<file path="src/rtl/counter_run_arbiter.sv">
// Round-robin arbiter that lends one shared sequence counter to two requesters:
// one clear pulse, then a run of enabled steps, then a done pulse to the owner.
module counter_run_arbiter #(
   parameter int LEN_W = 4
) (
   input  logic             clock,
   input  logic             clear,
   input  logic [1:0]       req,
   input  logic [LEN_W-1:0] len0,
   input  logic [LEN_W-1:0] len1,
   input  logic             pause,
   output logic [1:0]       grant,
   output logic             cnt_clear,
   output logic             cnt_en,
   output logic [1:0]       done,
   output logic             busy,
   output logic [LEN_W-1:0] steps_left
);

   typedef enum logic [1:0] {IDLE, CLR, RUN, DONE} state_t;

   state_t           state, state_nxt;
   logic             winner, winner_nxt;
   logic             last, last_nxt;
   logic [LEN_W-1:0] steps_nxt;
   logic [1:0]       owner;

   // NOTE: state registers use non-blocking assignments so every flop samples
   // the pre-edge values of the others, independent of process ordering.
   always_ff @(posedge clock or posedge clear) begin
      if (clear) begin
         state      <= IDLE;
         winner     <= 1'b0;
         last       <= 1'b1;
         steps_left <= '0;
      end else begin
         state      <= state_nxt;
         winner     <= winner_nxt;
         last       <= last_nxt;
         steps_left <= steps_nxt;
      end
   end

   // NOTE: every signal driven here gets its hold value first, so no path
   // through the case statement can leave one unassigned and infer a latch.
   always_comb begin
      state_nxt  = state;
      winner_nxt = winner;
      last_nxt   = last;
      steps_nxt  = steps_left;
      case (state)
         IDLE: begin
            if (req != 2'b00) begin
               // On a tie the requester that was not served last time wins.
               winner_nxt = (req == 2'b11) ? ~last : req[1];
               steps_nxt  = winner_nxt ? len1 : len0;
               state_nxt  = CLR;
            end
         end
         CLR: begin
            state_nxt = (steps_left == '0) ? DONE : RUN;
         end
         RUN: begin
            if (!pause && (steps_left != '0)) begin
               steps_nxt = steps_left - 1'b1;
               if (steps_left == LEN_W'(1))
                  state_nxt = DONE;
            end
         end
         DONE: begin
            last_nxt  = winner;
            state_nxt = IDLE;
         end
         default: state_nxt = IDLE;
      endcase
   end

   // Outputs decode registered state only; cnt_en alone follows pause directly.
   assign owner     = winner ? 2'b10 : 2'b01;
   assign busy      = (state != IDLE);
   assign grant     = busy ? owner : 2'b00;
   assign cnt_clear = (state == CLR);
   assign cnt_en    = (state == RUN) && !pause;
   assign done      = (state == DONE) ? owner : 2'b00;

endmodule

</file>
<file path="config.mk">
export PLATFORM = asap7
export DESIGN_NAME = counter_run_arbiter
export DESIGN_NICKNAME = d
export VERILOG_FILES = /design/src/rtl/counter_run_arbiter.sv
export SDC_FILE = /design/constraint.sdc
export NUM_CORES = 1
export LEC_CHECK = 0
export ABC_AREA = 1
export BUFFER_PORTS_ARGS = -buffer_cell BUFx2_ASAP7_75t_R
export CAP_MARGIN = 0
export CORE_AREA = 1 1 6.9 7.1
export CORNER = BC
export DETAILED_ROUTE_END_ITERATION = 16
export DIE_AREA = 0 0 7.9 8.1
export PLACE_DENSITY = 0.61
export SLEW_MARGIN = 10
export SYNTH_ARGS = -nofsm -noshare
export SYNTH_HDL_FRONTEND = slang
export SYNTH_SLANG_ARGS = --single-unit
</file>
<file path="constraint.sdc">
# times in ps, capacitances in fF
create_clock -name clock -period 455 [get_ports clock]
set_clock_uncertainty 10 [all_clocks]
set_input_delay 22.75 -clock clock [delete_from_list [all_inputs] [get_ports clock]]
set_output_delay 22.75 -clock clock [all_outputs]
set_load 5 [all_outputs]
</file>
# --- Word-level counts from Yosys, hierarchy flattened ---
# Cells that the tools add are included.
word_totals:
  mem_bits_ro: 0
  latch_bits: 0
  ff_bits: 8
  ram_bits: 0
  out_inout_bits: 11
  wordCells: 39
  mem_count: 0
  in_bits: 13
classes:
  n_shift: 0
  eq_ne: 8
  n_div: 0
  n_reduce_logical: 12
  n_addsub: 1
  magnitude_cmp: 0
  bitwise: 1
  muxes: 13
  n_mul: 0
op_table:
  columns: ["op", "n"]
  rows:
  - ["2-bit 2-to-1 mux", 6]
  - ["4-bit 2-to-1 mux", 3]
  - ["2-bit one-hot mux with 4 select lines", 1]
  - ["4-bit one-hot mux with 2 select lines", 1]
  - ["2-bit equality test, second input constant", 3]
  - ["2-bit != test, second input constant", 3]
  - ["3-bit AND reduction", 2]
  - ["2-bit nonzero test", 3]
  - ["4-bit by 1-bit equality test with 1-bit output, second input constant", 1]
  - ["4-bit zero test", 1]
  - ["4-bit nonzero test", 1]
  - ["4-bit by 1-bit subtractor with 4-bit output, second input constant", 1]
  - ["2-bit by 1-bit equality test with 1-bit output, second input constant", 1]
  - ["1-bit logical AND", 2]
  - ["2-bit zero test", 1]
  - ["1-bit 2-to-1 mux", 2]
  - ["2-bit AND reduction", 1]
  - ["1-bit zero test", 1]
  - ["1-bit NOT", 1]

# --- Depth between registers and ports, before layout ---
# Gate-level depths: netlist (run 1).
logic_depth:
  depth_word: 5
  mapped_depth: 6
  mapped_depth_nobuf: 6

# --- Worst setup path before layout (run 1) ---
# OpenSTA, ideal clock, no wires.
synth_timing:
  path_kind: "reg-to-reg"
  start: "reg state[0]"
  end: "reg steps_left[1]"
  t_arrival_ps: 150.1
  synth_period_minus_slack_ps: 175.3
  path_buffers: 0
  t_required_ps: 429.8
  path_slack_ps: 279.7
  path_stages_with_launch: 7
  setup_time_ps: 15.2
  cell_sequence: "DFFASRHQNx1 > INVx4 > NOR2x2 > INVx5 > OAI21x1 > NOR2x1 > AOI21x1"
synth_via:
  elab_chain_len: 3
  word_cells_on_any_way: 7
  cone_classes: "eq/ne: 3; mux: 1; reduce/logical: 3"
synth_rtl:
  columns: ["item", "line_no", "source"]
  rows:
  - ["start: declaration", "22", "state_t state, state_nxt;"]
  - ["start signal: assignment", "37", "state <= state_nxt;"]
  - ["2-bit equality test or 2-bit zero test (tied branches)", "51", "case (state)"]
  - ["2-bit != test (no source line) or 2-bit nonzero test (tied branches)", null, null]
  - ["3-bit AND reduction (no source line)", null, null]
  - ["end signal: assignment", "40", "steps_left <= steps_nxt;"]
  - ["end: declaration", "17", "output logic [LEN_W-1:0] steps_left"]
# Parallel ways exist; a longest one is shown, timed or not.
# A chain may end at the register's enable or synchronous reset.

# --- Worst setup path after layout (run 1) ---
layout_timing:
  start: "reg state[1]"
  end: "out done[1]"
layout_via:
  elab_chain_len: 2
layout_rtl:
  columns: ["item", "line_no", "source"]
  rows:
  - ["2-bit equality test", "84", "assign done = (state == DONE) ? owner : 2'b00;"]
  - ["2-bit 2-to-1 mux", "84", null]
  - ["end: declaration", "15", "output logic [1:0] done,"]
# No other way between the ends.

==> qor.txt, run 1 <==
status - completed
Slew Viols, Final - 0
Crit Path Class - reg2out
CP max FO - 4
DRC - 0
Max-Cap Viols - 0
top cell type by total area after synthesis - DFFASRHQNx1
Finished Cell Area - 13.5 um2
critical path endpoint category - output port
Root Driver - BUFx2
top post-synthesis cells by count - INVx1, NAND2x1, AOI21x1, NOR2x1, OAI21x1
number of global-route vias before repair - 778
number of diodes - 0
CTS Buf Count - 3
fin crit share - 0.424
Die Y - 8.10 um
YS warnings - 1
GPL Wtd Cong - 0.479
Min-Delay Path Class - in2async
Main synth FF type - DFFASRHQNx1
Syn Inst Count - 85
Overall Power - 0.268 mW
PD cells - 19900 nW/um2
Final ANT Viol Nets - 0
most common cell in the synthesized netlist - INVx1
Starting Density - 0.287
TritonCTS clock tree - done
DRT iter0 DRCs - 12
largest net degree at the start of global routing - 9
setup violators final - 0
final hold viol count - 0
CP required - 422 ps
via density per instance - 4.57
Port Buffers - 23
Total Routing Usage GR - 0.0406
ratio of cells with drive above 1 in the final layout - 0.361
Max Root-Sink Buffers - 2
synthesized area - 9.96 um2
Slew @ Worst Pin - 54.7 ps
CP arrival - 160 ps
Clock Sinks - 8
sequential area share after synthesis - 0.305
Die Area - 64.0 um2
I/O Pins - 24
Slew headroom - 0.829
routed wire length - 192 um
Peak VDD IR - 8.55 mV
placeable core area - 34.6 um2
synthesis-to-layout area growth - 35.7%
DRT Pass-1 Iters - 3
row cnt - 22
H-tree depth - 1
Congestion Overflow GR - 0
placed cells - 159
area share of the largest cell type after synthesis - 0.305
TNS Setup - 0 ps
post-synthesis cell type count - 21
Synth area leaders - DFFASRHQNx1, AOI21x1, OAI21x1
post-detail-place hpwl - 173 um
post-placement cell area - 13.2 um2
RSZ-0062 raised after global routing - false
Async SR Flop Fraction - 1.00
Yosys reg bits - 8
Synth Area per Inst - 0.117 um2
Die Wd - 7.90 um
fmax - 5.18 GHz
Post-Layout Cell Count - 163
Leak - 6.57 nW
CTS resizes - 0
Clk Latency, worst-skew pair - 28 ps
Nets - 134
detailed-route via count - 745
first-pass GRT wire length - 319 um
wire per inst - 1.18 um
Clock Pin Slew Worst Setup and Hold Paths - 11 ps
CP Launch Type - register
worst hold slack - 6.66 ps
min Tclk post-route - 193 ps
per-stage QoR:
stage           util  setup slack [ps]
6_report       0.390               262
3_3_place_gp   0.382               273
5_1_grt        0.390               255
4_1_cts        0.390               260
3_5_place_dp   0.382               268
2_1_floorplan      -               280
flip-flops by register name, summed over array words and instances (netlist names):
signal	flops
last	1
state	2
steps_left	4
winner	1
layout make-up:
cell class	instances	area (um2)
fillers	184	21.1
inverters	18	0.919
well taps	44	1.28
repair buffers	24	1.75
clock buffers	3	0.219
multi-input cells	58	5.96
flip-flops and latches	8	3.03
tie cells	8	0.350
final timing paths:
kind	from	endpoint	slack, ps	cells after the start
setup / recovery	state[1]	done[1]	262	4
hold / removal	clear	state[1]	7	3
setup reg to reg	state[0]	steps_left[1]	268	6
hold reg to reg	winner	last	47	2
max in group asynchronous	clear	last	400	3
min in group clock	req[0]	winner	11	3
per-layer routing:
layer / wire [um] / track usage
M2: 72 / 0.0776
M3: 86 / 0.0741
M4: 24 / 0.0310
M5: 9 / 0.0191
M6: 0 / 0
M7: 0 / 0
cell usage in the layout, fill, tap and decap left out:
master	count
NAND2x2	1
XOR2x2	1
INVx1	14
INVx5	1
INVx4	1
NAND2x1	11
NOR2x2	1
OR2x2	1
DFFASRHQNx1	8
NOR2x1	9
NAND3x1	1
AND3x1	3
AO21x1	3
INVx2	2
OA21x2	1
OAI21x1	9
AOI21x1	10
BUFx2	27
TIEHIx1	8
AND4x2	1
OR2x4	1
AND2x2	5
cell families (layout without fill, tap and decap cells):
| logic type | count (synthesis) | count (layout) | synth area share |
|---|---|---|---|
| and+or+nand+nor | 34 | 34 | 0.324 |
| AOI/OAI and AO/OA | 23 | 23 | 0.259 |
| buffers and inverters | 18 | 45 | 0.0922 |
| DFF | 8 | 8 | 0.305 |
| other | 1 | 8 | 0.00439 |
| xor gates and xnor gates | 1 | 1 | 0.0161 |
critical path: stages, from the launching register on:
cell	delay, ps
DFFASRHQNx1	56
INVx1	22
NAND2x1	21
NOR2x1	12
BUFx2	21
power by group:
| part | internal (mW) | switching [mW] | leakage (nW) |
|---|---|---|---|
| registers | 0.0473 | 0.0184 | 0.941 |
| clock network | 0.00884 | 0.00907 | 0.130 |
| logic | 0.0684 | 0.116 | 5.50 |
| total | 0.124 | 0.144 | 6.57 |
what timing repair did:
action	CTS	global route
hold buffers	1	0
setup buffers	0	0
endpoints found under the hold margin	7	0
No activity file was read; power rests on OpenSTA's default activity.
==> inputs of run 2 (changes only) <==
--- a/config.mk
+++ b/config.mk
@@ -5,14 +5,14 @@
 export SDC_FILE = /design/constraint.sdc
 export NUM_CORES = 1
 export LEC_CHECK = 0
-export ABC_AREA = 1
+export ABC_AREA = 0
 export BUFFER_PORTS_ARGS = -buffer_cell BUFx2_ASAP7_75t_R
 export CAP_MARGIN = 0
-export CORE_AREA = 1 1 6.9 7.1
+export CORE_AREA = 1 1 6.7 6.9
 export CORNER = BC
 export DETAILED_ROUTE_END_ITERATION = 16
-export DIE_AREA = 0 0 7.9 8.1
-export PLACE_DENSITY = 0.61
+export DIE_AREA = 0 0 7.7 7.9
+export PLACE_DENSITY = 0.6
 export SLEW_MARGIN = 10
 export SYNTH_ARGS = -nofsm -noshare
 export SYNTH_HDL_FRONTEND = slang
==> constraint.sdc (replaced) <==
# times in ps, capacitances in fF
create_clock -name clock -period 190 [get_ports clock]
set_clock_uncertainty 10 [all_clocks]
set_input_delay 9.5 -clock clock [delete_from_list [all_inputs] [get_ports clock]]
set_output_delay 9.5 -clock clock [all_outputs]
set_load 5 [all_outputs]
==> qor.txt, run 2 <==
CTS Buf Count - 3 (unchanged)
Yosys reg bits - 8 (unchanged)
Finished Cell Area - 13.1 um2 (-3.1%)
Main synth FF type - DFFASRHQNx1
critical path endpoint category - output port
Leak - 6.39 nW (-2.7%)
XOR/XNOR Fraction of Synth Area - 0.0352 (+0.0191)
TNS Setup - 0 ps (unchanged)
Die Wd - 7.70 um (-2.5%)
Final ANT Viol Nets - 0 (unchanged)
Post-CTS Setup Bufs - 0 (unchanged)
Synth Area per Inst - 0.127 um2 (+8.0%)
YS warnings - 1 (unchanged)
detailed-route via count - 852 (+14%)
Regs by FF count - steps_left x4, state x2
Total Routing Usage GR - 0.0493 (+0.00869)
max incr delay on CP - 61 ps (+5 ps)
H-tree depth - 1 (unchanged)
row cnt - 21 (-4.5%)
DRT Pass-1 Iters - 2 (-1)
max reg flops - 4 (unchanged)
CP Launch Type - register
Clock Sinks - 8 (unchanged)
largest net degree at the start of global routing - 9 (unchanged)
FF-to-FF path depth - 4 (-2)
most frequent cells in the layout - BUFx2, INVx1, DFFASRHQNx1, TIEHIx1, BUFx3
I/O Pins - 24 (unchanged)
Clock Pin Slew Worst Setup and Hold Paths - 12 ps (about the same)
cell chain of the critical path - BUFx3 -> OR3x1 -> INVx1 -> BUFx2
Port Buffers - 23 (unchanged)
Min-Delay Path Class - in2reg
CP arrival - 162 ps (about the same)
Async SR Flop Fraction - 1.00 (unchanged)
Nets - 128 (-4.5%)
Layout Utilization - 0.407 (+0.0171)
routed wire length - 221 um (+15%)
synthesis-to-layout area growth - 43.7%
Synth area leaders - DFFASRHQNx1, OA211x2, INVx1
setup violators final - 0 (unchanged)
wire per inst - 1.43 um (+21%)
CP required - 171 ps (-252 ps)
ratio of cells with drive above 1 in the final layout - 0.504 (+0.143)
placeable core area - 32.1 um2 (-7.2%)
CP max stage cell - DFFASRHQNx1
most common cell in the synthesized netlist - INVx1
Overall Power - 0.637 mW (+140%)
Peak VDD IR - 19.9 mV (+130%)
Die Y - 7.90 um (-2.5%)
Crit path max-delay family - flip-flops
fillers - 200 (+8.7%)
post-synthesis adder-cell area fraction - 0 (unchanged)
Die Area - 60.8 um2 (-4.9%)
hold path cells - 3
via density per instance - 5.50 (+20%)
Max-Cap Viols - 0 (unchanged)
final hold viol count - 0 (unchanged)
TritonCTS clock tree - done
WP depth - 4 (unchanged)
Congestion Overflow GR - 0 (unchanged)
area share of and/or/nand/nor cells after synthesis - 0.232 (-0.0916)
top post-synthesis cells by count - INVx1, DFFASRHQNx1, OA211x2, AND2x2
Starting Density - 0.283 (-0.00399)
PD cells - 48700 nW/um2 (+150%)
area share of the largest cell type after synthesis - 0.333 (+0.0283)
Slew headroom - 0.832 (+0.00249)
Syn Inst Count - 72 (-15%)
Clk Latency, worst-skew pair - 28 ps (about the same)
number of global-route vias before repair - 845 (+8.6%)
first-pass GRT wire length - 360 um (+13%)
placed cells - 147 (-7.5%)
post-detail-place hpwl - 177 um (+2.1%)
top cell type by total area after synthesis - DFFASRHQNx1
DRT iter0 DRCs - 20 (+8)
post-synthesis cell type count - 26 (+24%)
Slew Viols, Final - 0 (unchanged)
fin crit share - 0.953
Crit Path Class - reg2out
synthesized area - 9.11 um2 (-8.5%)
DRC - 0 (unchanged)
number of diodes - 0 (unchanged)
CP max FO - 8 (+4)
fmax - 5.52 GHz
RSZ-0062 raised after global routing - false
most common cell after layout, fill and taps aside - BUFx2
largest family of logic cells by synthesized area - compound AO/OA/AOI/OAI gates
min Tclk post-route - 181 ps
Post-Layout Cell Count - 155 (-4.9%)
Root Driver - BUFx2
Max Root-Sink Buffers - 2 (unchanged)
post-placement cell area - 12.5 um2 (-5.5%)
Compound-Gate Fraction of Synth Area - 0.270 (+0.0112)
GPL Wtd Cong - 0.467 (-2.4%)
sequential area share after synthesis - 0.333 (+0.0283)
Slew @ Worst Pin - 53.9 ps (-0.797 ps)
largest register by flop count - steps_left
status - completed
CP Buf/Inv Count - 3 (+1)
## run 2: through the flow
step           setup slack, ps  hold slack (ps)
3_3_place_gp              16.0             10.7
4_1_cts                   3.35             3.07
6_report                  9.00             3.76
5_1_grt                   5.34             2.18
3_5_place_dp              14.6             10.9
2_1_floorplan             5.95            -3.28
## run 2: power by group
part           internal [mW]  switching [mW]
Sequential             0.115          0.0380
Combinational          0.213           0.228
Clock                 0.0212          0.0228
## run 2: final timing paths
| path | from | to | slack, ps |
|---|---|---|---|
| worst min-delay path | len0[2] | steps_left[2] | 4 |
| worst max register to register | state[1] | steps_left[2] | 10 |
| min in group asynchronous | clear | state[0] | 5 |
| max in group asynchronous | clear | last | 135 |
| worst max-delay path | state[1] | done[1] | 9 |
| worst min register to register | steps_left[1] | steps_left[1] | 45 |
## run 2: timing repair
action | in CTS | in global routing
gates resized for setup | 0 | 1
hold buffers | 5 | 0
endpoints found under the hold margin | 10 | 0
endpoints found under the setup margin | 0 | 1
## run 2: cell type report
type / instances / area [um2] / area share
multi-input cells: 44 / 4.90 / 0.374
inverters: 14 / 0.627 / 0.0479
flip-flops and latches: 8 / 3.03 / 0.232
repair buffers: 36 / 2.74 / 0.209
clock buffers: 3 / 0.219 / 0.0167
well taps: 42 / 1.22 / 0.0935
tie cells: 8 / 0.350 / 0.0267
## run 2: tightest hold or removal path, cell delays in order
cell	delay (ps)
BUFx2	10
AO221x1	16
AO32x1	18
## run 2: cells by family after synthesis
logic type      Yosys count
simple gates             22
other cells               1
xor+xnor                  2
buf+inv                  19
flops                     8
compound gates           20
## run 2: metal layers
| layer | routed length (um) | vias to the layer above | GRT usage |
|---|---|---|---|
| M1 | - | 332 | - |
| M7 | 0 | - | 0 |
| M4 | 19 | 19 | 0.0212 |
| M6 | 0 | 0 | 0 |
| M2 | 70 | 449 | 0.0859 |
| M5 | 22 | 0 | 0.0383 |
| M3 | 108 | 52 | 0.0980 |
==> inputs of run 3 (changes only) <==
--- a/config.mk
+++ b/config.mk
@@ -8,11 +8,11 @@
 export ABC_AREA = 0
 export BUFFER_PORTS_ARGS = -buffer_cell BUFx2_ASAP7_75t_R
 export CAP_MARGIN = 0
-export CORE_AREA = 1 1 6.7 6.9
+export CORE_AREA = 1 1 5.4 5.6
 export CORNER = BC
 export DETAILED_ROUTE_END_ITERATION = 16
-export DIE_AREA = 0 0 7.7 7.9
-export PLACE_DENSITY = 0.6
+export DIE_AREA = 0 0 6.4 6.6
+export PLACE_DENSITY = 0.86
 export SLEW_MARGIN = 10
 export SYNTH_ARGS = -nofsm -noshare
 export SYNTH_HDL_FRONTEND = slang
==> qor.txt, run 3 (synthesis gave the netlist of run 2 again) <==
DRC - 0 (unchanged)
Leak - 6.38 nW (-0.19%)
Root Driver - BUFx2
Die Area - 42.2 um2 (-31%)
detailed-route via count - 852 (unchanged)
CTS Buf Count - 3 (unchanged)
Clock Pin Slew Worst Setup and Hold Paths - 11 ps (about the same)
Starting Density - 0.482 (+0.199)
Max-Cap Viols - 0 (unchanged)
placeable core area - 18.9 um2 (-41%)
post-detail-place hpwl - 160 um (-9.2%)
fin crit share - 0.967 (+0.0141)
Nets - 128 (unchanged)
PD cells - 50000 nW/um2 (+2.7%)
Min-Delay Path Class - in2reg
final hold viol count - 0 (unchanged)
Reg-to-Reg Start - state[1]
max reg flops - 4 (unchanged)
I/O Pins - 24 (unchanged)
CP Launch Type - register
post-placement cell area - 12.2 um2 (-2.3%)
H-tree depth - 1 (unchanged)
DRT Pass-1 Iters - 4 (+2)
Clk Latency, worst-skew pair - 28 ps (about the same)
Clock Sinks - 8 (unchanged)
fmax - 5.44 GHz (-1.5%)
Final ANT Viol Nets - 0 (unchanged)
largest net degree at the start of global routing - 10 (+1)
routed wire length - 196 um (-11%)
Die Wd - 6.40 um (-17%)
Peak VDD IR - 15.1 mV (-24%)
wire per inst - 1.35 um (-5.2%)
Finished Cell Area - 12.8 um2 (-2.2%)
RSZ-0062 raised after global routing - false
Worst Setup SP - state[1]
CP required - 171 ps (about the same)
via density per instance - 5.88 (+6.9%)
Crit Path Class - reg2out
ratio of cells with drive above 1 in the final layout - 0.496 (-0.00885)
number of global-route vias before repair - 794 (-6.0%)
CTS resizes - 0 (unchanged)
Slew Viols, Final - 0 (unchanged)
status - completed
CP arrival - 164 ps (+3 ps)
critical path endpoint category - output port
setup violators final - 0 (unchanged)
Port Buffers - 23 (unchanged)
Congestion Overflow GR - 0 (unchanged)
Slew @ Worst Pin - 54.3 ps (+0.415 ps)
Total Routing Usage GR - 0.0635 (+0.0142)
number of diodes - 0 (unchanged)
Max Root-Sink Buffers - 2 (unchanged)
GPL Wtd Cong - 0.471 (+0.86%)
DRT iter0 DRCs - 29 (+45%)
TritonCTS clock tree - done
Slew headroom - 0.830 (-0.00130)
CP max FO - 8 (unchanged)
largest register by flop count - steps_left
Min-Delay Startpoint - req[0]
row cnt - 16 (-24%)
first-pass GRT wire length - 334 um (-7.2%)
most common cell after layout, fill and taps aside - BUFx2
synthesis-to-layout area growth - 40.5%
min Tclk post-route - 184 ps (+2.67 ps)
TNS Setup - 0 ps (unchanged)
fillers - 121 (-40%)
Die Y - 6.60 um (-16%)
Regs by FF count - steps_left x4, state x2
most frequent cells in the layout - BUFx2, INVx1, BUFx3
## run 3: where the power goes
| part | switching, mW | internal (mW) | leakage (nW) | total, mW |
|---|---|---|---|---|
| Combinational | 0.236 | 0.217 | 5.30 | 0.452 |
| Clock | 0.0211 | 0.0211 | 0.130 | 0.0422 |
| Sequential | 0.0304 | 0.115 | 0.948 | 0.145 |
## run 3: cell type report
class | count | area (um2) | area share
Inverter | 14 | 0.612 | 0.0478
Timing Repair Buffer | 36 | 2.76 | 0.215
Tap cell | 32 | 0.933 | 0.0729
Clock buffer | 3 | 0.219 | 0.0171
Sequential cell | 8 | 3.03 | 0.237
Multi-Input combinational cell | 44 | 4.90 | 0.383
Tie cell | 8 | 0.350 | 0.0273
## run 3: path summary, 6_finish.rpt
| kind | to | slack, ps | depth (start not counted) |
|---|---|---|---|
| setup / recovery | done[0] | 6 | 4 |
| hold / removal | state[0] | 2 | 3 |
| setup reg to reg | steps_left[2] | 10 | 5 |
| hold reg to reg | steps_left[1] | 45 | 2 |
| max in group asynchronous | last | 136 | 4 |
| min in group asynchronous | state[1] | 6 | 4 |
## run 3: timing repair
| action | CTS | global route |
|---|---|---|
| endpoints found under the hold margin | 9 | 0 |
| hold buffers | 4 | 0 |
| setup endpoints to repair | 0 | 2 |
| setup buffers | 0 | 1 |
## run 3: stage by stage
step	std cells	total power [mW]	utilization	setup WS, ps	hold WS [ps]
after detailed placement	137	0.589	0.646	17.5	10.4
after CTS	144	0.634	0.673	1.30	2.34
final	145	0.640	0.677	6.33	2.37
after global routing	145	0.662	0.677	1.23	2.28
after floorplan	79	0.500	-	5.95	-3.28
after global placement	137	0.586	0.646	18.5	9.67
## run 3: worst max-delay path: stages (launching register included)
cell and delay [ps]:
DFFASRHQNx1 46, BUFx3 21, INVx1 21, AND3x1 24, BUFx2 21
## run 3: routing by layer
| metal | vias to the layer above | track usage | wire length (um) |
|---|---|---|---|
| M5 | 0 | 0.0408 | 10 |
| M4 | 13 | 0.0265 | 24 |
| M2 | 437 | 0.128 | 68 |
| M7 | - | 0 | 0 |
| M1 | 332 | - | - |
| M6 | 0 | 0 | 0 |
| M3 | 70 | 0.118 | 93 |
